Note: the PDK is modified. The flow below ran on IHP SG13G2 with a modified .lib file, in which the cells' delays, pin capacitances and power were randomly rescaled. The results are therefore not those of the original IHP SG13G2. The other PDK files (.lef, .gds, wire RC) are unchanged.

==> config.mk <==
export PLATFORM = ihp-sg13g2
export DESIGN_NAME = if_stage
export DESIGN_NICKNAME = d
export VERILOG_FILES = /design/src/rtl/if_stage.sv
export SDC_FILE = /design/constraint.sdc
export NUM_CORES = 1
export LEC_CHECK = 0
export ABC_AREA = 1
export BUFFER_PORTS_ARGS = -buffer_cell sg13g2_buf_2
export CAP_MARGIN = 0
export CELL_PAD_IN_SITES_DETAIL_PLACEMENT = 1
export CELL_PAD_IN_SITES_GLOBAL_PLACEMENT = 2
export CORE_MARGIN = 22
export CORE_UTILIZATION = 35
export DETAILED_ROUTE_END_ITERATION = 6
export LIB_FILES = /design/modified/sg13g2_stdcell_typ_1p20V_25C.lib
export PLACE_DENSITY_LB_ADDON = 0.08
export RECOVER_POWER = 100
export SLEW_MARGIN = 0
export SYNTH_ARGS = -nofsm -noshare
export SYNTH_HDL_FRONTEND = slang
export SYNTH_SLANG_ARGS = --single-unit
==> constraint.sdc <==
create_clock -name clk -period 1.1 [get_ports clk]
set_clock_uncertainty 0.05 [all_clocks]
set_input_delay 0.11 -clock clk [delete_from_list [all_inputs] [get_ports clk]]
set_output_delay 0.11 -clock clk [all_outputs]
set_load 0.005 [all_outputs]
==> src/rtl/if_stage.sv <==
// if_stage: instruction fetch stage with IF/DX pipeline register, one-entry
// skid buffer for stalls, and a drop state that drains a request outstanding
// at the time of a redirect.
// Ports:
//   clk, rst_n         clock, async active-low reset
//   PC_PIF             next fetch address from pc unit
//   flush, stall       redirect this cycle / DX cannot accept
//   imem_req/addr      instruction memory request and address
//   imem_ack/rdata     memory completion and fetched word
//   PC_IF, instr_IF    IF/DX register address and instruction
//   valid_IF           IF/DX holds a real instruction
//   fetch_misalign     IF/DX instruction is a misaligned-fetch fault
//   pc_hold            PC_PIF not consumed this cycle
//   replay_PC          copy of PC_PIF for the pc unit replay path
module if_stage #(
  parameter logic [31:0] NOP_INSTR = 32'h00000013
) (
  input  logic        clk,
  input  logic        rst_n,
  input  logic [31:0] PC_PIF,
  input  logic        flush,
  input  logic        stall,
  output logic        imem_req,
  output logic [31:0] imem_addr,
  input  logic        imem_ack,
  input  logic [31:0] imem_rdata,
  output logic [31:0] PC_IF,
  output logic [31:0] instr_IF,
  output logic        valid_IF,
  output logic        fetch_misalign,
  output logic        pc_hold,
  output logic [31:0] replay_PC
);

  localparam int unsigned XLEN = 32;

  typedef enum logic [1:0] {
    S_IDLE = 2'd0,
    S_REQ  = 2'd1,
    S_HOLD = 2'd2,
    S_DROP = 2'd3
  } state_e;

  state_e            state_q, state_d;
  logic [XLEN-1:0]   pc_if_q, pc_if_d;
  logic [XLEN-1:0]   instr_if_q, instr_if_d;
  logic              valid_if_q, valid_if_d;
  logic              misalign_q, misalign_d;
  logic [XLEN-1:0]   skid_addr_q, skid_addr_d;
  logic [XLEN-1:0]   skid_data_q, skid_data_d;
  logic              skid_mis_q, skid_mis_d;
  logic [XLEN-1:0]   drop_addr_q, drop_addr_d;

  logic            misaligned;
  logic            accepted;
  logic            reg_free;
  logic [XLEN-1:0] fetch_word;

  // Misaligned fetches never reach memory; they complete immediately as a fault.
  assign misaligned = (PC_PIF[1:0] != 2'b00);
  assign accepted   = (state_q == S_REQ) && (imem_ack || misaligned);
  assign reg_free   = !valid_if_q || !stall;
  assign fetch_word = misaligned ? NOP_INSTR : imem_rdata;

  // State and datapath registers
  always_ff @(posedge clk or negedge rst_n) begin
    if (!rst_n) begin
      state_q     <= S_IDLE;
      pc_if_q     <= '0;
      instr_if_q  <= NOP_INSTR;
      valid_if_q  <= 1'b0;
      misalign_q  <= 1'b0;
      skid_addr_q <= '0;
      skid_data_q <= '0;
      skid_mis_q  <= 1'b0;
      drop_addr_q <= '0;
    end else begin
      state_q     <= state_d;
      pc_if_q     <= pc_if_d;
      instr_if_q  <= instr_if_d;
      valid_if_q  <= valid_if_d;
      misalign_q  <= misalign_d;
      skid_addr_q <= skid_addr_d;
      skid_data_q <= skid_data_d;
      skid_mis_q  <= skid_mis_d;
      drop_addr_q <= drop_addr_d;
    end
  end

  // Next-state logic; flush overrides every other transition.
  always_comb begin
    state_d = state_q;
    case (state_q)
      S_IDLE: state_d = S_REQ;
      S_REQ: begin
        if (flush) state_d = (imem_req && !imem_ack) ? S_DROP : S_REQ;
        else if (accepted && !reg_free) state_d = S_HOLD;
      end
      S_HOLD: begin
        if (flush || !stall) state_d = S_REQ;
      end
      S_DROP: begin
        // The outstanding request completing ends the drain even under a new flush.
        if (imem_ack) state_d = S_REQ;
      end
      default: state_d = S_IDLE;
    endcase
  end

  // IF/DX register, skid buffer and drop address updates
  always_comb begin
    pc_if_d     = pc_if_q;
    instr_if_d  = instr_if_q;
    valid_if_d  = valid_if_q;
    misalign_d  = misalign_q;
    skid_addr_d = skid_addr_q;
    skid_data_d = skid_data_q;
    skid_mis_d  = skid_mis_q;
    drop_addr_d = drop_addr_q;
    if (flush) begin
      valid_if_d  = 1'b0;
      misalign_d  = 1'b0;
      instr_if_d  = NOP_INSTR;
      skid_addr_d = '0;
      skid_data_d = '0;
      skid_mis_d  = 1'b0;
      if (state_q == S_REQ && imem_req && !imem_ack) drop_addr_d = imem_addr;
    end else if (state_q == S_REQ && accepted) begin
      if (reg_free) begin
        pc_if_d    = PC_PIF;
        instr_if_d = fetch_word;
        valid_if_d = 1'b1;
        misalign_d = misaligned;
      end else begin
        skid_addr_d = PC_PIF;
        skid_data_d = fetch_word;
        skid_mis_d  = misaligned;
      end
    end else if (state_q == S_HOLD) begin
      if (!stall) begin
        pc_if_d    = skid_addr_q;
        instr_if_d = skid_data_q;
        valid_if_d = 1'b1;
        misalign_d = skid_mis_q;
      end
    end else if (reg_free) begin
      // Nothing to deliver: insert a bubble, keep PC_IF.
      valid_if_d = 1'b0;
      instr_if_d = NOP_INSTR;
      misalign_d = 1'b0;
    end
  end

  // Memory request and pc unit handshake outputs
  always_comb begin
    imem_req  = 1'b0;
    imem_addr = PC_PIF;
    pc_hold   = !accepted && !flush;
    case (state_q)
      S_IDLE: pc_hold = 1'b1;
      S_REQ:  imem_req = !misaligned;
      S_HOLD: imem_req = 1'b0;
      S_DROP: begin
        imem_req  = 1'b1;
        imem_addr = drop_addr_q;
      end
      default: imem_req = 1'b0;
    endcase
  end

  assign replay_PC      = PC_PIF;
  assign PC_IF          = pc_if_q;
  assign instr_IF       = instr_if_q;
  assign valid_IF       = valid_if_q;
  assign fetch_misalign = misalign_q;

endmodule

==> ihp-sg13g2_excerpts/config.mk <==
# Some lines of ihp-sg13g2/config.mk
# A value set with ?= is a default, which the design's own settings replace.
export DONT_USE_CELLS += \
sg13g2_lgcp_1 \
sg13g2_sighold \
sg13g2_slgcp_1 \
sg13g2_dfrbp_2
export IO_PLACER_V ?= Metal2
export IO_PLACER_H ?= Metal3
export CORE_MARGIN ?= 17.5
export PLACE_DENSITY ?= 0.65
export MIN_ROUTING_LAYER    ?= Metal2
export MAX_ROUTING_LAYER    ?= Metal5
==> ihp-sg13g2_excerpts/tech.lef <==
# Some lines of ihp-sg13g2/lef/sg13g2_tech.lef
LAYER Metal2
  TYPE ROUTING ;
  DIRECTION VERTICAL ;
  PITCH 0.48 ;
  WIDTH 0.20 ;
END Metal2
LAYER Metal3
  TYPE ROUTING ;
  DIRECTION HORIZONTAL ;
  PITCH 0.42 ;
  WIDTH 0.20 ;
END Metal3
LAYER Metal4
  TYPE ROUTING ;
  DIRECTION VERTICAL ;
  PITCH 0.48 ;
  WIDTH 0.20 ;
END Metal4
LAYER Metal5
  TYPE ROUTING ;
  DIRECTION HORIZONTAL ;
  PITCH 0.42 ;
  WIDTH 0.20 ;
END Metal5
# Some lines of ihp-sg13g2/lef/sg13g2_stdcell.lef
SITE CoreSite
  CLASS CORE ;
  SIZE 0.48 BY 3.78 ;
END CoreSite
==> ihp-sg13g2_excerpts/setRC.tcl <==
# Some lines of ihp-sg13g2/setRC.tcl
# Resistance in kohm and capacitance in pF, per um of wire. Final timing uses extracted values instead.
set_layer_rc -layer Metal2 -resistance 2.53519E-03 -capacitance 1.69121E-04
set_layer_rc -layer Metal3 -resistance 1.54329E-03 -capacitance 1.82832E-04
set_layer_rc -layer Metal4 -resistance 6.31424E-04 -capacitance 1.66454E-04
set_layer_rc -layer Metal5 -resistance 6.84051E-04 -capacitance 8.57431E-05
set_wire_rc -signal -resistance 2.07259E-03 -capacitance 1.73072E-04
set_wire_rc -clock -resistance 2.48603E-03 -capacitance 1.44812E-04
==> ihp-sg13g2_excerpts/modified/cells.lib <==
/* modified .lib: these are not the original PDK's values */
/* Excerpt of the modified library that the flow read. It holds, for a selection of cell families,
   the type with the most total area after synthesis of run 1. It also covers part of the worst
   setup path after layout of run 1. Delay tables are given for some arcs of that path, cut to the
   rows and columns near its slews and loads. Where several tables fit an arc's edges, the slowest
   sets its delay; tables that set no delay on this path are left out. The other tables are samples,
   cut to their first index points. Other cells, attributes and tables are omitted. */
/* /design/modified/sg13g2_stdcell_typ_1p20V_25C.lib (modified) */
library (sg13g2_stdcell_typ_1p20V_25C) {
  delay_model : table_lookup;
  capacitive_load_unit (1,pf);
  leakage_power_unit : "1pW";
  time_unit : "1ns";
  voltage_unit : "1V";
  nom_voltage : 1.2;
  power_lut_template (POWER_7x7ds1) {
    variable_1 : input_transition_time;
    variable_2 : total_output_net_capacitance;
  }
  lu_table_template (TIMING_DELAY_7x7ds1) {
    variable_1 : input_net_transition;
    variable_2 : total_output_net_capacitance;
  }
  power_lut_template (passive_POWER_7x1ds1) {
    variable_1 : input_transition_time;
  }
  cell (sg13g2_a21oi_1) {
    area : 9.072;
    cell_leakage_power : 45.7908;
    pin (Y) {
      direction : "output";
      function : "!((A1*A2)+B1)";
      max_capacitance : 0.3;
      timing () {
        related_pin : "A1";
        timing_sense : negative_unate;
        timing_type : combinational;
        cell_rise (TIMING_DELAY_7x7ds1) {
          index_1 ("0.0186, 0.0966");
          index_2 ("0.001, 0.0234");
          values ( \
            "0.0455029, 0.173342", \
            "0.0704684, 0.204827" \
          );
        }
      }
    }
    pin (A1) {
      direction : "input";
      capacitance : 0.00265225;
    }
    pin (A2) {
      direction : "input";
      capacitance : 0.00268355;
    }
    pin (B1) {
      direction : "input";
      capacitance : 0.0025329;
    }
  }
  cell (sg13g2_and2_1) {
    area : 9.072;
    cell_leakage_power : 64.6767;
    pin (X) {
      direction : "output";
      function : "(A*B)";
      max_capacitance : 0.3;
      timing () {
        related_pin : "A";
        timing_sense : positive_unate;
        timing_type : combinational;
        cell_rise (TIMING_DELAY_7x7ds1) {
          index_1 ("0.0186, 0.0966, 0.174");
          index_2 ("0.001, 0.0234, 0.039");
          values ( \
            "0.0483972, 0.0986099, 0.130513", \
            "0.0718957, 0.122819, 0.154667", \
            "0.087316, 0.138842, 0.170855" \
          );
        }
      }
    }
    pin (A) {
      direction : "input";
      capacitance : 0.00254256;
    }
    pin (B) {
      direction : "input";
      capacitance : 0.00253612;
    }
  }
  cell (sg13g2_buf_1) {
    area : 7.2576;
    pin (X) {
      direction : "output";
      function : "A";
      max_capacitance : 0.3;
      timing () {
        related_pin : "A";
        timing_sense : positive_unate;
        timing_type : combinational;
        cell_fall (TIMING_DELAY_7x7ds1) {
          index_1 ("0.0186, 0.0966");
          index_2 ("0.001, 0.0234");
          values ( \
            "0.0505904, 0.103575", \
            "0.082062, 0.136451" \
          );
        }
      }
    }
    pin (A) {
      direction : "input";
      capacitance : 0.00160701;
    }
  }
  cell (sg13g2_buf_16) {
    area : 45.36;
    pin (X) {
      direction : "output";
      function : "A";
      max_capacitance : 4.8;
      timing () {
        related_pin : "A";
        timing_sense : positive_unate;
        timing_type : combinational;
        cell_fall (TIMING_DELAY_7x7ds1) {
          index_1 ("0.0186, 0.0966");
          index_2 ("0.001, 0.3744");
          values ( \
            "0.060598, 0.124378", \
            "0.0961507, 0.161172" \
          );
        }
      }
    }
    pin (A) {
      direction : "input";
      capacitance : 0.0121054;
    }
  }
  cell (sg13g2_buf_2) {
    area : 9.072;
    pin (X) {
      direction : "output";
      function : "A";
      max_capacitance : 0.6;
      timing () {
        related_pin : "A";
        timing_sense : positive_unate;
        timing_type : combinational;
        cell_fall (TIMING_DELAY_7x7ds1) {
          index_1 ("0.0186, 0.0966");
          index_2 ("0.001, 0.0468");
          values ( \
            "0.0586058, 0.117665", \
            "0.0934356, 0.153743" \
          );
        }
      }
    }
    pin (A) {
      direction : "input";
      capacitance : 0.00185967;
    }
  }
  cell (sg13g2_buf_8) {
    area : 23.5872;
    cell_leakage_power : 568.006;
    pin (X) {
      direction : "output";
      function : "A";
      max_capacitance : 2.4;
    }
    pin (A) {
      direction : "input";
      capacitance : 0.0060817;
    }
  }
  cell (sg13g2_dfrbpq_1) {
    area : 48.9888;
    cell_leakage_power : 296.099;
    pin (Q) {
      direction : "output";
      function : "IQ";
      max_capacitance : 0.3;
    }
    pin (CLK) {
      direction : "input";
      capacitance : 0.00216035;
      internal_power () {
        rise_power (passive_POWER_7x1ds1) {
          index_1 ("0.0186, 0.0966");
          values ( \
            "0.0119305, 0.0115133" \
          );
        }
      }
    }
    pin (D) {
      direction : "input";
      capacitance : 0.0011073;
    }
    pin (RESET_B) {
      direction : "input";
      capacitance : 0.00396759;
    }
    ff (IQ,IQN) {
      clear : "RESET_B'";
      clocked_on : "CLK";
      next_state : "D";
    }
  }
  cell (sg13g2_dfrbpq_2) {
    area : 50.8032;
    pin (Q) {
      direction : "output";
      function : "IQ";
      max_capacitance : 0.6;
      timing () {
        related_pin : "CLK";
        timing_sense : non_unate;
        timing_type : rising_edge;
        cell_rise (TIMING_DELAY_7x7ds1) {
          index_1 ("0.0186, 0.0966");
          index_2 ("0.001, 0.0468");
          values ( \
            "0.162455, 0.232068", \
            "0.198877, 0.268481" \
          );
        }
      }
    }
    pin (CLK) {
      direction : "input";
      capacitance : 0.00216767;
    }
    pin (D) {
      direction : "input";
      capacitance : 0.00111016;
    }
    pin (RESET_B) {
      direction : "input";
      capacitance : 0.00400196;
    }
    ff (IQ,IQN) {
      clear : "RESET_B'";
      clocked_on : "CLK";
      next_state : "D";
    }
  }
  cell (sg13g2_inv_1) {
    area : 5.4432;
    cell_leakage_power : 36.5419;
    pin (Y) {
      direction : "output";
      function : "!(A)";
      max_capacitance : 0.3;
      timing () {
        related_pin : "A";
        timing_sense : negative_unate;
        timing_type : combinational;
        cell_rise (TIMING_DELAY_7x7ds1) {
          index_1 ("0.0186, 0.0966");
          index_2 ("0.001, 0.0234, 0.039");
          values ( \
            "0.0170687, 0.0704644, 0.106354", \
            "0.0330617, 0.105725, 0.143044" \
          );
        }
      }
    }
    pin (A) {
      direction : "input";
      capacitance : 0.0030395;
    }
  }
  cell (sg13g2_nand2_1) {
    area : 7.2576;
    cell_leakage_power : 32.4982;
    pin (Y) {
      direction : "output";
      function : "!(A*B)";
      max_capacitance : 0.3;
      internal_power () {
        related_pin : "B";
        rise_power (POWER_7x7ds1) {
          index_1 ("0.0186, 0.0966, 0.174");
          index_2 ("0.001, 0.0234, 0.039");
          values ( \
            "0.0017647, 0.00189817, 0.00187584", \
            "0.00162669, 0.00177502, 0.00177972", \
            "0.00173194, 0.00171923, 0.0017528" \
          );
        }
      }
    }
    pin (A) {
      direction : "input";
      capacitance : 0.00300137;
    }
    pin (B) {
      direction : "input";
      capacitance : 0.00309724;
    }
  }
  cell (sg13g2_nand2_2) {
    area : 10.8864;
    pin (Y) {
      direction : "output";
      function : "!(A*B)";
      max_capacitance : 0.6;
      timing () {
        related_pin : "A";
        timing_sense : negative_unate;
        timing_type : combinational;
        cell_rise (TIMING_DELAY_7x7ds1) {
          index_1 ("0.0186, 0.0966, 0.174");
          index_2 ("0.001, 0.0468");
          values ( \
            "0.0179914, 0.0762899", \
            "0.0342953, 0.11383", \
            "0.0421729, 0.143407" \
          );
        }
      }
      timing () {
        related_pin : "B";
        timing_sense : negative_unate;
        timing_type : combinational;
        cell_fall (TIMING_DELAY_7x7ds1) {
          index_1 ("0.0186, 0.0966");
          index_2 ("0.001, 0.0468");
          values ( \
            "0.029515, 0.117203", \
            "0.0504728, 0.149735" \
          );
        }
      }
    }
    pin (A) {
      direction : "input";
      capacitance : 0.00581528;
    }
    pin (B) {
      direction : "input";
      capacitance : 0.00594166;
    }
  }
  cell (sg13g2_nor2_1) {
    area : 7.2576;
    cell_leakage_power : 57.2172;
    pin (Y) {
      direction : "output";
      function : "!(A+B)";
      max_capacitance : 0.3;
      timing () {
        related_pin : "A";
        timing_sense : negative_unate;
        timing_type : combinational;
        cell_rise (TIMING_DELAY_7x7ds1) {
          index_1 ("0.0186, 0.0966, 0.174");
          index_2 ("0.001, 0.0234, 0.039");
          values ( \
            "0.0310414, 0.127959, 0.194395", \
            "0.0485518, 0.15099, 0.21765", \
            "0.0580663, 0.171085, 0.238595" \
          );
        }
      }
      internal_power () {
        related_pin : "B";
        rise_power (POWER_7x7ds1) {
          index_1 ("0.0186, 0.0966");
          index_2 ("0.001, 0.0234, 0.039");
          values ( \
            "0.00244761, 0.00290542, 0.00290816", \
            "0.00235621, 0.00262787, 0.00266679" \
          );
        }
      }
    }
    pin (A) {
      direction : "input";
      capacitance : 0.00307109;
    }
    pin (B) {
      direction : "input";
      capacitance : 0.00294825;
    }
  }
  cell (sg13g2_o21ai_1) {
    area : 9.072;
    cell_leakage_power : 53.1888;
    pin (Y) {
      direction : "output";
      function : "!((A1+A2)*B1)";
      max_capacitance : 0.3;
      timing () {
        related_pin : "B1";
        timing_sense : negative_unate;
        timing_type : combinational;
        when : "(!A1 * A2)";
        cell_fall (TIMING_DELAY_7x7ds1) {
          index_1 ("0.0186, 0.0966, 0.174");
          index_2 ("0.001, 0.0234");
          values ( \
            "0.0296165, 0.121658", \
            "0.0497791, 0.159958", \
            "0.0604858, 0.192698" \
          );
        }
      }
    }
    pin (A1) {
      direction : "input";
      capacitance : 0.00276467;
    }
    pin (A2) {
      direction : "input";
      capacitance : 0.00273929;
    }
    pin (B1) {
      direction : "input";
      capacitance : 0.0026319;
    }
  }
}
Results with the modified .lib:
; ---- Yosys cells after proc, flatten, opt, wreduce, memory -nomap -nowiden
; Index checks and enable logic that the tools add are counted.
[classes]
bitwise = 1
mux = 40
n_eq_ne = 11
reduce_logical = 27
[ops]
columns = operator, n
row1 = two-way mux 32 bit, 18
row2 = two-way mux 1 bit, 15
row3 = two-way mux 2 bit, 5
row4 = != test 2 bit (second input constant), 4
row5 = case mux 2 bit (4 select lines), 1
row6 = logical AND 1 bit, 7
row7 = logical NOT 1 bit, 7
row8 = AND reduction 3 bit, 2
row9 = nonzero test 2 bit, 3
row10 = equality test 2 bit (second input constant), 2
row11 = != test 4 bit (second input constant), 1
row12 = AND reduction 2 bit, 2
row13 = AND reduction 4 bit, 1
row14 = logical OR 1 bit, 3
row15 = != test 3 x 2 -> 1 bit (second input constant), 1
row16 = != test 3 bit (second input constant), 1
row17 = nonzero test 3 bit, 1
row18 = equality test 2 x 1 -> 1 bit (second input constant), 1
row19 = logical NOT 2 bit, 1
row20 = != test 2 x 1 -> 1 bit (second input constant), 1
row21 = case mux 1 bit (2 select lines), 1
row22 = inverter 1 bit, 1
[word_totals]
inputBits = 69
word_cells = 88
out_inout_bits = 132
regBits = 165

; ---- Depth between registers and ports, before layout
; Gate-level depths: netlist of run 1.
[logic_depth]
word_depth = 7
ltp_mapped = 11
mapped_depth_nobuf = 8

; ---- Worst setup path after synthesis of run 1
; Ideal clock, no wire load.
[synth_path]
kind = reg2reg
startpoint = register state_q[0]
endpoint = register skid_addr_q[2]
arrival_ns = 0.718
required_ns = 0.936
path_buffers = 3
setup_slack_ns = 0.218
path_stages_with_launch = 11
setup_time_ns = 0.114
cell_sequence = dfrbpq_1 -> buf_8 -> inv_4 -> nor2_2 -> nand2_2 -> nor2_2 -> nor2_1 -> buf_8 -> buf_16 -> nand2_2 -> nand2_1
[synth_between]
elab_chain_len = 5
[synth_rtl]
columns = item, line
row1 = from (decl), 44  ; state_e state_q, state_d;
row2 = from (signal assigned), 78  ; state_q <= state_d;
row3 = equality test 2 x 1 -> 1 bit *, "61, 128"
row4 = logical AND 1 bit, 61  ; assign accepted = (state_q == S_REQ) && (imem_ack || misaligned);
row5 = logical AND 1 bit *, 128  ; end else if (state_q == S_REQ && accepted) begin
row6 = nonzero test 2 bit (no line) *, -
row7 = AND reduction 2 bit (no line) *, -
row8 = to (signal assigned), 83  ; skid_addr_q <= skid_addr_d;
row9 = to (decl), 49  ; logic [XLEN-1:0] skid_addr_q, skid_addr_d;
; Mark *: on every way between the ends. The rest lies on a longest branch, timed or not.
; A chain may end at the register's enable or synchronous reset.

; ---- Worst setup path after layout of run 1
[layout_path]
startpoint = register state_q[0]
endpoint = output imem_addr[21]
[layout_between]
elab_chain_len = 2
[layout_rtl]
columns = item, line
row1 = equality test 2 bit, 159  ; case (state_q)
row2 = two-way mux 32 bit, 159
row3 = to (decl), 24  ; output logic [31:0] imem_addr,
; Every way passes these cells.

; ---- The excerpt's cells in the synthesized netlist of run 1
[synth_cells_by_type]
columns = cell, n, total_area_um2
row1 = dfrbpq_1, 165, 8083.2
row2 = nor2_1, 310, 2249.9
row3 = nand2_1, 189, 1371.7
row4 = nand2_2, 54, 587.9
row5 = o21ai_1, 62, 562.5
row6 = inv_1, 98, 533.4
row7 = buf_8, 20, 471.7
row8 = a21oi_1, 36, 326.6
row9 = buf_1, 37, 268.5
row10 = buf_16, 5, 226.8
row11 = buf_2, 11, 99.8
row12 = and2_1, 1, 9.1
row13 = types not in the excerpt (11), 100, 1251.9
row14 = all cells, 1088, 16042.9

; ---- Worst setup path after layout of run 1, arc by arc
; Extracted parasitics: loads include the wires, and delays are computed at the effective capacitance, not at the whole load.
[layout_launch]
kind = reg2out
launch_clock_arrival_ns = 0.3118
[layout_arcs]
columns = cell, arc, edges, wire_delay_in_ns, input_slew_ns, fanout, load_pF, cell_delay_ns
row1 = dfrbpq_2, CLK->Q, rise->rise, 0.0000, 0.0256, 2, 0.0124, 0.1831
row2 = buf_8, A->X, rise->rise, 0.0002, 0.0378, 2, 0.0089, 0.0655
row3 = nand2_2, B->Y, rise->fall, 0.0001, 0.0182, 1, 0.0099, 0.0464
row4 = buf_8, A->X, fall->fall, 0.0002, 0.0430, 6, 0.0612, 0.0913
row5 = buf_16, A->X, fall->fall, 0.0016, 0.0365, 3, 0.0213, 0.0722
row6 = buf_16, A->X, fall->fall, 0.0001, 0.0197, 6, 0.0331, 0.0664
row7 = buf_16, A->X, fall->fall, 0.0009, 0.0211, 1, 0.0088, 0.0631
row8 = nand2_2, A->Y, fall->rise, 0.0001, 0.0171, 1, 0.0086, 0.0273
row9 = o21ai_1, B1->Y, rise->fall, 0.0001, 0.0325, 2, 0.0049, 0.0498
row10 = buf_1, A->X, fall->fall, 0.0000, 0.0483, 1, 0.0049, 0.0718
row11 = buf_2, A->X, fall->fall, 0.0000, 0.0246, 1, 0.0105, 0.0735
[layout_path_end]
arrival_ns = 1.1259
required_ns = 0.9400
setup_slack_ns = -0.1859

Results with the modified .lib:
==> results of run 1 <==
## layer usage
layer	up-vias	share of wire, %
Metal5	-	0.085
Metal4	2	1.0
Metal1	4489	-
Metal2	3790	57
Metal3	71	42
## power by group through the flow
stage | sequential (W) | clock, W | combinational (W)
after detailed placement | 0.0117 | 0 | 0.00533
final | 0.0117 | 0.00498 | 0.00911
after CTS | 0.0116 | 0.00507 | 0.00653
after global routing | 0.0118 | 0.00534 | 0.0101
after floorplan | 0.0116 | 0 | 0.00330
after global placement | 0.0117 | 0 | 0.00527
## cell families after synthesis
family	after synthesis
AND/OR/NAND/NOR	627
buffers and inverters	198
flip-flops	165
AO/OA/AOI/OAI	98
## final timing paths
kind	from	endpoint	slack [ns]
max	state_q[0]$_DFFE_PN0P_	imem_addr[21]	-0.19
min	imem_rdata[1]	skid_data_q[1]$_DFFE_PN0P_	0.01
max reg2reg	state_q[0]$_DFFE_PN0P_	drop_addr_q[21]$_DFFE_PN0P_	-0.19
min reg2reg	drop_addr_q[0]$_DFFE_PN0P_	drop_addr_q[0]$_DFFE_PN0P_	0.20
max in group asynchronous	rst_n	instr_IF[28]$_DFFE_PN0P_	0.04
min in group asynchronous	rst_n	drop_addr_q[24]$_DFFE_PN0P_	0.42
## state kept, by name (all words and copies together), names as in the netlist
name            cells
fetch_misalign      1
instr_IF           32
state_q             2
PC_IF              32
skid_data_q        32
skid_mis_q          1
drop_addr_q        32
valid_IF            1
skid_addr_q        32
## cells in the final DEF, fill, tap and decap left out
cell / count
sg13g2_o21ai_1: 62
sg13g2_nand2b_1: 1
sg13g2_nand4_1: 1
sg13g2_buf_8: 79
sg13g2_a21oi_1: 19
sg13g2_buf_1: 240
sg13g2_nor2_2: 104
sg13g2_nor2b_2: 4
sg13g2_nor2_1: 212
sg13g2_inv_1: 96
sg13g2_nand2b_2: 1
sg13g2_nor3_2: 35
sg13g2_a21oi_2: 17
sg13g2_buf_4: 19
sg13g2_buf_16: 64
sg13g2_nor2b_1: 5
sg13g2_dfrbpq_2: 2
sg13g2_dlygate4sd3_1: 63
sg13g2_and2_1: 1
sg13g2_inv_2: 5
sg13g2_nand2_1: 152
sg13g2_nor3_1: 6
sg13g2_buf_2: 161
sg13g2_inv_4: 2
sg13g2_nand3_1: 14
sg13g2_nand2_2: 91
sg13g2_dfrbpq_1: 163
## critical path: cells and delay by family (launching register included)
kind	cells	cell delay, ns
and+or+nand+nor	2	0.08
buffers and inverters	7	0.50
DFF	1	0.18
AOI/OAI and AO/OA	1	0.05
## cell usage after synthesis (14+ instances only)
master	n	share of area [%]
sg13g2_a21oi_1	36	2.0
sg13g2_buf_1	37	1.7
sg13g2_buf_4	22	2.0
sg13g2_buf_8	20	2.9
sg13g2_dfrbpq_1	165	50
sg13g2_inv_1	98	3.3
sg13g2_nand2_1	189	8.6
sg13g2_nand2_2	54	3.7
sg13g2_nand3_1	14	0.79
sg13g2_nor2_1	310	14
sg13g2_nor3_2	29	3.0
sg13g2_o21ai_1	62	3.5
## area by class of cell
cell class / count / area [um2]
Clock buffer: 54 / 1580
Fill cell: 2980 / 20600
Inverter: 103 / 581
Multi-Input combinational cell: 725 / 6640
Sequential cell: 165 / 8090
Timing Repair Buffer: 572 / 7700
## stage by stage
step                area [um2]  cells  total power (W)
detailed placement       17800   1357           0.0170
floorplan                16000   1088           0.0149
global route             24600   1619           0.0272
finish                   24600   1619           0.0257
CTS                      21500   1562           0.0232
global placement         17800   1357           0.0169
## repair_timing
item | 4_1_cts | 5_1_grt
resized for setup | 77 | 384
setup buffers | 88 | 96
hold buffers | 63 | 0
endpoints found under the hold margin | 116 | 0
pin swaps | 28 | 88
endpoints found under the setup margin | 75 | 187
==> summary.txt, run 1 <==
Tap Count: 0
CP max-delay cell: sg13g2_dfrbpq_2
Total count of hold-check failures in the final report: 0
Number of buffers inserted during clock tree synthesis: 49
Synthesis-to-layout area growth: 53.2%
Metal2 global-route usage: 20.8%
Metal3 routed WL: 18200 um
Gate power share: 35.4%
Parity-gate share of the synthesized area counting xor and xnor cells: 0%
Crit path setup slack, layout: -0.186 ns
Max incr delay on CP: 0.18 ns
Post-Syn Area per Cell: 14.7 um2
Final critical path time including I/O delays and setup: 1.29 ns
Number of DRC markers in iteration 0: 372
Area fraction in compound gates after synthesis: 5.54%
Sum Neg Setup Slack: -17.91 ns
First-pass DRT Iterations: 4
Clock transition time at the flip-flop clock pins of the worst setup and hold paths: 0.03 ns
Unique masters post-synth: 23
Pins over their fanout limit: 1
Metal4 layer wire length in the routed design: 433 um
Count of antenna-violating nets left after detailed routing: 0
Initial antenna violation count: 0
Grt Metal3 use: 12.9%
DP Worst Slack: -0.106 ns
Worst Hold Margin: 0.0142 ns
Crit start category: flop
Bufs on Longest Clock Path: 3
Syn_nets: 1157
Vias in the first global route: 8911
Core area: 45200 um2
Failing checks: fanout limit, setup timing
Final HPWL DP: 30800 um
Ratio of total power to cell area: 1050 nW/um2
Routed WL per cell: 26.9 um
Fraction of final layout cells with drive strength greater than 1: 36.1%
# Max-Cap Violations: 0
Category of the critical setup timing path: reg -> out
WP data arrival: 1.13 ns
Total global-route track usage: 8.21%
Clock network fraction of total power: 19.3%
Final worst path period share: 117%
Total number of H-tree levels: 5
Endpoint kind of the worst setup timing path: output pin
Status: complete, but fails checks
Highest attainable clock frequency: 0.778 GHz
Worst Hold Path Cells: 4
Crit path top cell by count: sg13g2_buf_16
Standard-cell row count: 56
Width of the die: 258 um
Highest-utilization routing layer at the global route stage: Metal2
Total congestion overflow after global routing: 0
Simple-gate share of the synthesized area: 31.8%
Height of the chip: 258 um
Required time of the critical path: 0.94 ns
Number of port buffers: 200
Largest family of logic cells by synthesized area: simple AND/OR/NAND/NOR gates
Number of setup violations in the final report: 197
Residual DRC: 0
Largest net degree at the start of global routing: 17
Depth of the most critical reg-to-reg path: 16
Total internal power: 0.0192 W
Number of standard cells after synthesis: 1088
Switching power as a share of total power: 25.5%
Relative slew slack: 90.5%
Number of nets in the layout: 1685
Ports placed on the boundary: 201
Chain of cells forming the critical path: buf_8, nand2_2, buf_8, buf_16, buf_16, buf_16, nand2_2, o21ai_1, buf_1, buf_2
Mux contribution to synthesized area: 0%
Prevailing post-synth register cell: sg13g2_dfrbpq_1
Die area: 66600 um2
Seq pwr share: 45.3%
Seq cells post-synth: 165
First-pass GRT wire length: 62300 um
Highest ir drop seen on vdd: 20.7 mV
Detail-routed via count per cell: 5.16
Mapped Area: 16000 um2
Clock latency at the later pin of the worst-skew pair: 0.31 ns
Max FO, Critical Path: 6
Clock tree from TritonCTS: built
CTS sink cnt: 165
Metal4 capacity usage during global routing: 0%
Share of the yosys chip area belonging to registers: 50.4%
Unrepaired setup endpoints after global routing: true
Count of warnings emitted by yosys: 1
Number of inserted diodes: 0
Sw power: 0.00658 W
Placer Congestion: 0.538
Routed vias: 8352
Leakage Power: 664 nW
Metal2 layer wirelength in the final routing: 24900 um
Initial standard-cell utilization of the core: 35.5%
Pins Over Slew Limit: 0
Core Util, Final: 54.4%
Hold crit path type: in -> reg
Final routed wirelength across all metal layers: 43500 um
Slew @ Worst Pin: 0.238 ns
Clk root buf: sg13g2_buf_8
(Power assumes the default switching activity.)
==> inputs of run 2 (changes only) <==
--- a/config.mk
+++ b/config.mk
@@ -13,9 +13,11 @@
 export CORE_MARGIN = 22
 export CORE_UTILIZATION = 35
 export DETAILED_ROUTE_END_ITERATION = 6
+export GPL_TIMING_DRIVEN = 0
 export LIB_FILES = /design/modified/sg13g2_stdcell_typ_1p20V_25C.lib
 export PLACE_DENSITY_LB_ADDON = 0.08
 export RECOVER_POWER = 100
+export SKIP_LAST_GASP = 1
 export SLEW_MARGIN = 0
 export SYNTH_ARGS = -nofsm -noshare
 export SYNTH_HDL_FRONTEND = slang
==> constraint.sdc (replaced) <==
create_clock -name clk -period 1.1 [get_ports clk]
set_clock_uncertainty 0.05 [all_clocks]
set_input_delay 0.165 -clock clk [delete_from_list [all_inputs] [get_ports clk]]
set_output_delay 0.165 -clock clk [all_outputs]
set_load 0.005 [all_outputs]
Results with the modified .lib:
==> run 2 against run 1 <==
  * The flow still finishes with violations (fanout limit, setup timing)
  * Sequential power is essentially flat
  * Clock power is essentially flat
  * Via count grew 2.7%
  * Power grew 1.7%
  * Critical path depth grew 6
  * Die area is the same
  * Cell area grew 2.2%
  * Sequential share of layout area shrank 0.71 points
  * Worst setup slack lost 0.12 ns
  * First-iteration DRC count grew 10%
  * Global-route usage grew 1.0 points
  * Maximum frequency shrank 8.4%
  * Critical path type is now reg -> reg
  * Largest cell class is now non-clock buffers
==> summary.txt, run 2 (same netlist as run 1, synthesis figures left out) <==
Largest net degree at the start of global routing: 17 (unchanged)
Clock transition time at the flip-flop clock pins of the worst setup and hold paths: 0.02 ns (was 0.03 ns)
Standard-cell row count: 56 (unchanged)
Failing checks: fanout limit, setup timing (unchanged)
Initial antenna violation count: 0 (unchanged)
Metal3 routed WL: 20200 um (was 18200 um)
Sw power: 0.00683 W (was 0.00658 W)
Initial standard-cell utilization of the core: 35.5% (unchanged)
Number of DRC markers in iteration 0: 411 (was 372)
Pins Over Slew Limit: 0 (unchanged)
Final routed wirelength across all metal layers: 47800 um (was 43500 um)
Number of setup violations in the final report: 180 (was 197)
Critical path destination: drop_addr_q[9]$_DFFE_PN0P_ (was imem_addr[21])
Clk root buf: sg13g2_buf_8 (unchanged)
Number of filler cells placed in the layout: 2957 (was 2980)
Number of inserted diodes: 0 (unchanged)
Fraction of final layout cells with drive strength greater than 1: 35.0% (was 36.1%)
Bufs on Longest Clock Path: 3 (unchanged)
Required time of the critical path: 1.25 ns (was 0.94 ns)
Leakage Power: 666 nW (was 664 nW)
Placer Congestion: 0.539 (was 0.538)
Vias in the first global route: 9197 (was 8911)
Worst path depth: 16 (was 10)
Width of the die: 258 um (unchanged)
Status: complete, but fails checks (unchanged)
Highest attainable clock frequency: 0.713 GHz (was 0.778 GHz)
Final critical path time including I/O delays and setup: 1.40 ns (was 1.29 ns)
Final HPWL DP: 33700 um (was 30800 um)
Total number of H-tree levels: 5 (unchanged)
Routed vias: 8575 (was 8352)
Number of nets in the layout: 1665 (was 1685)
Ports placed on the boundary: 201 (unchanged)
Endpoint kind of the worst setup timing path: flop (was output pin)
Seq pwr share: 44.2% (was 45.3%)
CP max-delay cell: sg13g2_dfrbpq_1 (was sg13g2_dfrbpq_2)
Tap Count: 0 (unchanged)
Sequential Area: 8080 um2 (was 8090 um2)
Crit path setup slack, layout: -0.303 ns (was -0.186 ns)
Core Util, Final: 55.5% (was 54.4%)
Highest ir drop seen on vdd: 35.8 mV (was 20.7 mV)
CTS sink cnt: 165 (unchanged)
Height of the chip: 258 um (unchanged)
R2R Setup Slk: -0.30 ns (was -0.19 ns)
Detail-routed via count per cell: 5.36 (was 5.16)
Core area: 45200 um2 (unchanged)
WP data arrival: 1.55 ns (was 1.13 ns)
Metal4 layer wire length in the routed design: 748 um (was 433 um)
Count of antenna-violating nets left after detailed routing: 0 (unchanged)
Final worst path period share: 128% (was 117%)
Total global-route track usage: 9.24% (was 8.21%)
Total count of hold-check failures in the final report: 0 (unchanged)
Clock latency at the later pin of the worst-skew pair: 0.31 ns (about the same)
Total internal power: 0.0194 W (was 0.0192 W)
Number of buffers inserted during clock tree synthesis: 49 (unchanged)
Commonest non-fill, non-tap cells in the layout: sg13g2_buf_1, sg13g2_nor2_1, sg13g2_dfrbpq_1 (unchanged)
Cell class contributing the biggest share of worst-path delay: buffers and inverters (unchanged)
Critical Path Start: state_q[0]$_DFFE_PN0P_ (unchanged)
Crit start category: flop (unchanged)
Most common cell after layout, fill and taps aside: sg13g2_buf_1 (unchanged)
Number of port buffers: 197 (was 200)
RR Endpoint: drop_addr_q[9]$_DFFE_PN0P_ (was drop_addr_q[21]$_DFFE_PN0P_)
Multi-input combinational cell area: 6650 um2 (was 6640 um2)
Chain of cells forming the critical path: buf_8, nand2_2, buf_8, buf_16, buf_16, buf_16, o21ai_1, buf_1, buf_1, buf_1, buf_1, buf_1, buf_1, buf_1, nor2_1, a21oi_2 (was buf_8, nand2_2, buf_8, buf_16, buf_16, buf_16, nand2_2, o21ai_1, buf_1, buf_2)
DP Worst Slack: -0.580 ns (was -0.106 ns)
First-pass DRT Iterations: 4 (unchanged)
Residual DRC: 0 (unchanged)
Sum of buffers and inverters on the critical path: 12 (was 7)
First-pass GRT wire length: 68900 um (was 62300 um)
Switching power as a share of total power: 26.1% (was 25.5%)
Gate power share: 36.7% (was 35.4%)
Pins over their fanout limit: 1 (unchanged)
Total congestion overflow after global routing: 0 (unchanged)
Depth of the most critical reg-to-reg path: 16 (unchanged)
Slew @ Worst Pin: 0.258 ns (was 0.238 ns)
Routed WL per cell: 29.9 um (was 26.9 um)
Die area: 66600 um2 (unchanged)
Max FO, Critical Path: 8 (was 6)
Clock network fraction of total power: 19.1% (was 19.3%)
# Max-Cap Violations: 0 (unchanged)
Ratio of total power to cell area: 1040 nW/um2 (was 1050 nW/um2)
Unrepaired setup endpoints after global routing: true (unchanged)
Hold crit path type: in -> reg (unchanged)
Category of the critical setup timing path: reg -> reg (was reg -> out)
R2R Path Start: state_q[0]$_DFFE_PN0P_ (unchanged)
Clock tree from TritonCTS: built (unchanged)
Metal2 layer wirelength in the final routing: 26900 um (was 24900 um)
Synthesis-to-layout area growth: 56.5% (was 53.2%)
Max incr delay on CP: 0.17 ns (was 0.18 ns)
Relative slew slack: 89.7% (was 90.5%)
Crit path top cell by count: sg13g2_buf_1 (was sg13g2_buf_16)
run 2: power by group through the flow:
stage                     registers (W)  logic, W  clock network, W
after floorplan                  0.0116   0.00330                 0
after global placement           0.0116   0.00568                 0
after detailed placement         0.0116   0.00601                 0
after CTS                        0.0116   0.00838           0.00508
after global routing             0.0117    0.0105           0.00534
final                            0.0116   0.00960           0.00500
run 2: tightest hold or removal path: cells and delay by family:
family        cells  cell delay [ns]
simple gates      3             0.10
buf+inv           2             0.09
run 2: what timing repair did:
| item | 4_1_cts | 5_1_grt |
|---|---|---|
| gates cloned | 0 | 0 |
| resized for setup | 262 | 239 |
| endpoints found under the hold margin | 71 | 0 |
| endpoints found under the setup margin | 194 | 193 |
| pin swaps | 60 | 80 |
| setup buffers | 84 | 72 |
| hold buffers | 57 | 0 |
run 2: how the worst min path moves through the flow:
stage                          startpoint                          end  cells past startpoint
2_1_floorplan  drop_addr_q[0]$_DFFE_PN0P_   drop_addr_q[0]$_DFFE_PN0P_                      2
3_3_place_gp   drop_addr_q[0]$_DFFE_PN0P_   drop_addr_q[0]$_DFFE_PN0P_                      2
3_5_place_dp   drop_addr_q[0]$_DFFE_PN0P_   drop_addr_q[0]$_DFFE_PN0P_                      2
4_1_cts                    imem_rdata[31]     instr_IF[31]$_DFFE_PN0P_                      5
5_1_grt                    imem_rdata[29]     instr_IF[29]$_DFFE_PN0P_                      5
6_report                   imem_rdata[11]  skid_data_q[11]$_DFFE_PN0P_                      5
run 2: layout make-up:
type,count,share of cell area (%)
sequential,165,32.2
multi-input combinational,725,26.5
timing repair buffer,463,25.3
buffer,89,7.36
clock buffer,54,6.28
inverter,103,2.43
run 2: metrics by stage:
step	setup TNS, ns	hold slack [ns]	instances	total power (W)	instance area (um2)
after floorplan	0	0.180	1088	0.0149	16000
after global placement	-191.86	0.189	1285	0.0173	17800
after detailed placement	-65.01	0.198	1371	0.0176	18500
after CTS	-14.70	0.000155	1561	0.0250	23500
after global routing	-32.01	0.00173	1599	0.0276	25100
final	-19.13	0.0267	1599	0.0262	25100
run 2: metal layers:
metal	GRT usage [%]	share of wire (%)	vias up
Metal5	0	0.050	-
Metal4	0.305	1.6	2
Metal3	14.2	42	69
Metal2	23.6	56	4055
Metal1	-	-	4449
==> inputs of run 3 (changes only) <==
--- a/config.mk
+++ b/config.mk
@@ -17,6 +17,8 @@
 export LIB_FILES = /design/modified/sg13g2_stdcell_typ_1p20V_25C.lib
 export PLACE_DENSITY_LB_ADDON = 0.08
 export RECOVER_POWER = 100
+export SETUP_SLACK_MARGIN = 0.05
+export SKIP_CTS_REPAIR_TIMING = 1
 export SKIP_LAST_GASP = 1
 export SLEW_MARGIN = 0
 export SYNTH_ARGS = -nofsm -noshare
Results with the modified .lib:
==> run 3 against run 2 <==
  * The run still ends with fanout limit, setup timing unresolved
  * Worst hold slack lost 0.0084 ns
  * First-iteration DRC count is 29% lower
  * Cell area shrank 8.5%
  * Flip-flop and latch count unchanged
  * Sequential share of layout area rose by 3.0 points
  * Global-route usage down 0.74 points
  * Combinational power fell by 14%
  * Critical path depth shrank 5
  * Clock-buffer cell count is the same
  * Final cell count down 3.2%
  * Power is 5.3% lower
==> summary.txt, run 3 (same netlist as run 1, synthesis figures left out) <==
Clock transition time at the flip-flop clock pins of the worst setup and hold paths: 0.03 ns (was 0.02 ns)
Endpoint kind of the worst setup timing path: output pin (was flop)
Clock latency at the later pin of the worst-skew pair: 0.31 ns (about the same)
Standard cell area after detailed placement: 18500 um2 (unchanged)
Status: complete, but fails checks (unchanged)
Sum Neg Setup Slack: -20.73 ns (was -19.13 ns)
Residual DRC: 0 (unchanged)
Finished Cell Area: 23000 um2 (was 25100 um2)
Initial standard-cell utilization of the core: 35.5% (unchanged)
Number of DRC markers in iteration 0: 290 (was 411)
Vias in the first global route: 8481 (was 9197)
CTS sink cnt: 165 (unchanged)
Ratio of total power to cell area: 1080 nW/um2 (was 1040 nW/um2)
Category of the critical setup timing path: reg -> out (was reg -> reg)
Total number of H-tree levels: 5 (unchanged)
Final cell count without fillers: 1548 (was 1599)
WP data arrival: 1.16 ns (was 1.55 ns)
Number of filler cells placed in the layout: 3090 (was 2957)
Pins over their fanout limit: 1 (unchanged)
Commonest non-fill, non-tap cells in the layout: sg13g2_nor2_1, sg13g2_buf_1, sg13g2_nand2_1 (was sg13g2_buf_1, sg13g2_nor2_1, sg13g2_dfrbpq_1)
Number of inserted diodes: 0 (unchanged)
Depth of the most critical reg-to-reg path: 12 (was 16)
Highest attainable clock frequency: 0.730 GHz (was 0.713 GHz)
Final critical path time including I/O delays and setup: 1.37 ns (was 1.40 ns)
Number of setup violations in the final report: 163 (was 180)
Final routed wirelength across all metal layers: 45100 um (was 47800 um)
Fraction of final layout cells with drive strength greater than 1: 27.1% (was 35.0%)
Most common cell after layout, fill and taps aside: sg13g2_nor2_1 (was sg13g2_buf_1)
Leakage Power: 679 nW (was 666 nW)
Relative slew slack: 89.3% (was 89.7%)
Total congestion overflow after global routing: 0 (unchanged)
First-pass DRT Iterations: 4 (unchanged)
Largest net degree at the start of global routing: 17 (unchanged)
Placer Congestion: 0.539 (unchanged)
Pins Over Slew Limit: 0 (unchanged)
Standard-cell row count: 56 (unchanged)
Width of the die: 258 um (unchanged)
Total count of hold-check failures in the final report: 0 (unchanged)
Number of nets in the layout: 1614 (was 1665)
Failing checks: fanout limit, setup timing (unchanged)
Core area: 45200 um2 (unchanged)
Initial antenna violation count: 0 (unchanged)
Metal3 routed WL: 19400 um (was 20200 um)
Synthesis-to-layout area growth: 43.3% (was 56.5%)
Crit path setup slack, layout: -0.271 ns (was -0.303 ns)
Metal2 layer wirelength in the final routing: 25000 um (was 26900 um)
Highest ir drop seen on vdd: 25.0 mV (was 35.8 mV)
Routed vias: 8207 (was 8575)
Routed WL per cell: 29.1 um (was 29.9 um)
First-pass GRT wire length: 63200 um (was 68900 um)
Hold crit path type: in -> reg (unchanged)
Required time of the critical path: 0.88 ns (was 1.25 ns)
Tap Count: 0 (unchanged)
Die area: 66600 um2 (unchanged)
Bufs on Longest Clock Path: 3 (unchanged)
Number of port buffers: 197 (unchanged)
Count of antenna-violating nets left after detailed routing: 0 (unchanged)
Max FO, Critical Path: 6 (was 8)
Unrepaired setup endpoints after global routing: true (unchanged)
Ports placed on the boundary: 201 (unchanged)
Crit start category: flop (unchanged)
Height of the chip: 258 um (unchanged)
Clk root buf: sg13g2_buf_8 (unchanged)
Final HPWL DP: 33700 um (unchanged)
# Max-Cap Violations: 0 (unchanged)
Slew @ Worst Pin: 0.267 ns (was 0.258 ns)
Number of buffers inserted during clock tree synthesis: 49 (unchanged)
Clock tree from TritonCTS: built (unchanged)
Total global-route track usage: 8.50% (was 9.24%)
Cells after DPL: 1371 (unchanged)
Metal4 layer wire length in the routed design: 606 um (was 748 um)
Worst Hold Path Cells: 5 (unchanged)
Highest Signal Layer: Metal5 (unchanged)
Final worst path period share: 125% (was 128%)
Detail-routed via count per cell: 5.30 (was 5.36)
run 3: cell count changes in the layout (fill, tap and decap cells not counted), sizes merged:
cell / change
dlygate4sd2: -1
buf: -48
dlygate4sd3: -2
run 3: cell type report:
cell class / instances / area (um2) / area share [%]
flip-flops and latches: 165 / 8080 / 35.2
multi-input cells: 725 / 6200 / 27.0
repair buffers: 406 / 4820 / 21.0
plain buffers: 95 / 1720 / 7.48
clock buffers: 54 / 1580 / 6.86
inverters: 103 / 586 / 2.55
run 3: per-layer routing:
metal	vias up	GRT usage [%]
Metal1	4341	-
Metal2	3798	21.2
Metal3	66	13.5
Metal4	2	0.179
Metal5	-	0
run 3: through the flow:
step	power (W)	setup WS, ns	hold slack, ns	util [%]
6_report	0.0248	-0.271	0.0183	50.8
5_1_grt	0.0261	-0.379	0.00131	50.8
4_1_cts	0.0227	-0.784	-0.0477	44.3
3_5_place_dp	0.0176	-0.580	0.198	40.8
3_3_place_gp	0.0173	-1.24	0.189	39.4
2_1_floorplan	0.0149	0.218	0.180	-
run 3: worst max-delay path, stage by stage (launching register included):
cell	delay, ns
sg13g2_dfrbpq_1	0.17
sg13g2_buf_8	0.08
sg13g2_inv_8	0.02
sg13g2_nor2_2	0.08
sg13g2_nand2_2	0.06
sg13g2_buf_8	0.08
sg13g2_buf_16	0.07
sg13g2_buf_16	0.06
sg13g2_buf_16	0.06
sg13g2_nand2_2	0.02
sg13g2_o21ai_1	0.05
sg13g2_buf_2	0.09
run 3: worst paths after layout:
kind	start	end	slack (ns)
max in group asynchronous	rst_n	instr_IF[23]$_DFFE_PN0P_	0.22
setup / recovery	state_q[0]$_DFFE_PN0P_	pc_hold	-0.27
setup reg to reg	state_q[1]$_DFFE_PN0P_	instr_IF[31]$_DFFE_PN0P_	-0.21
hold / removal	imem_rdata[10]	skid_data_q[10]$_DFFE_PN0P_	0.02
min in group asynchronous	rst_n	skid_data_q[1]$_DFFE_PN0P_	0.25
hold reg to reg	drop_addr_q[0]$_DFFE_PN0P_	drop_addr_q[0]$_DFFE_PN0P_	0.20
run 3: power breakdown:
part,internal (W),switching (W)
logic,0.00411,0.00414
registers,0.0111,0.000400
clock network,0.00325,0.00174
total,0.0185,0.00628
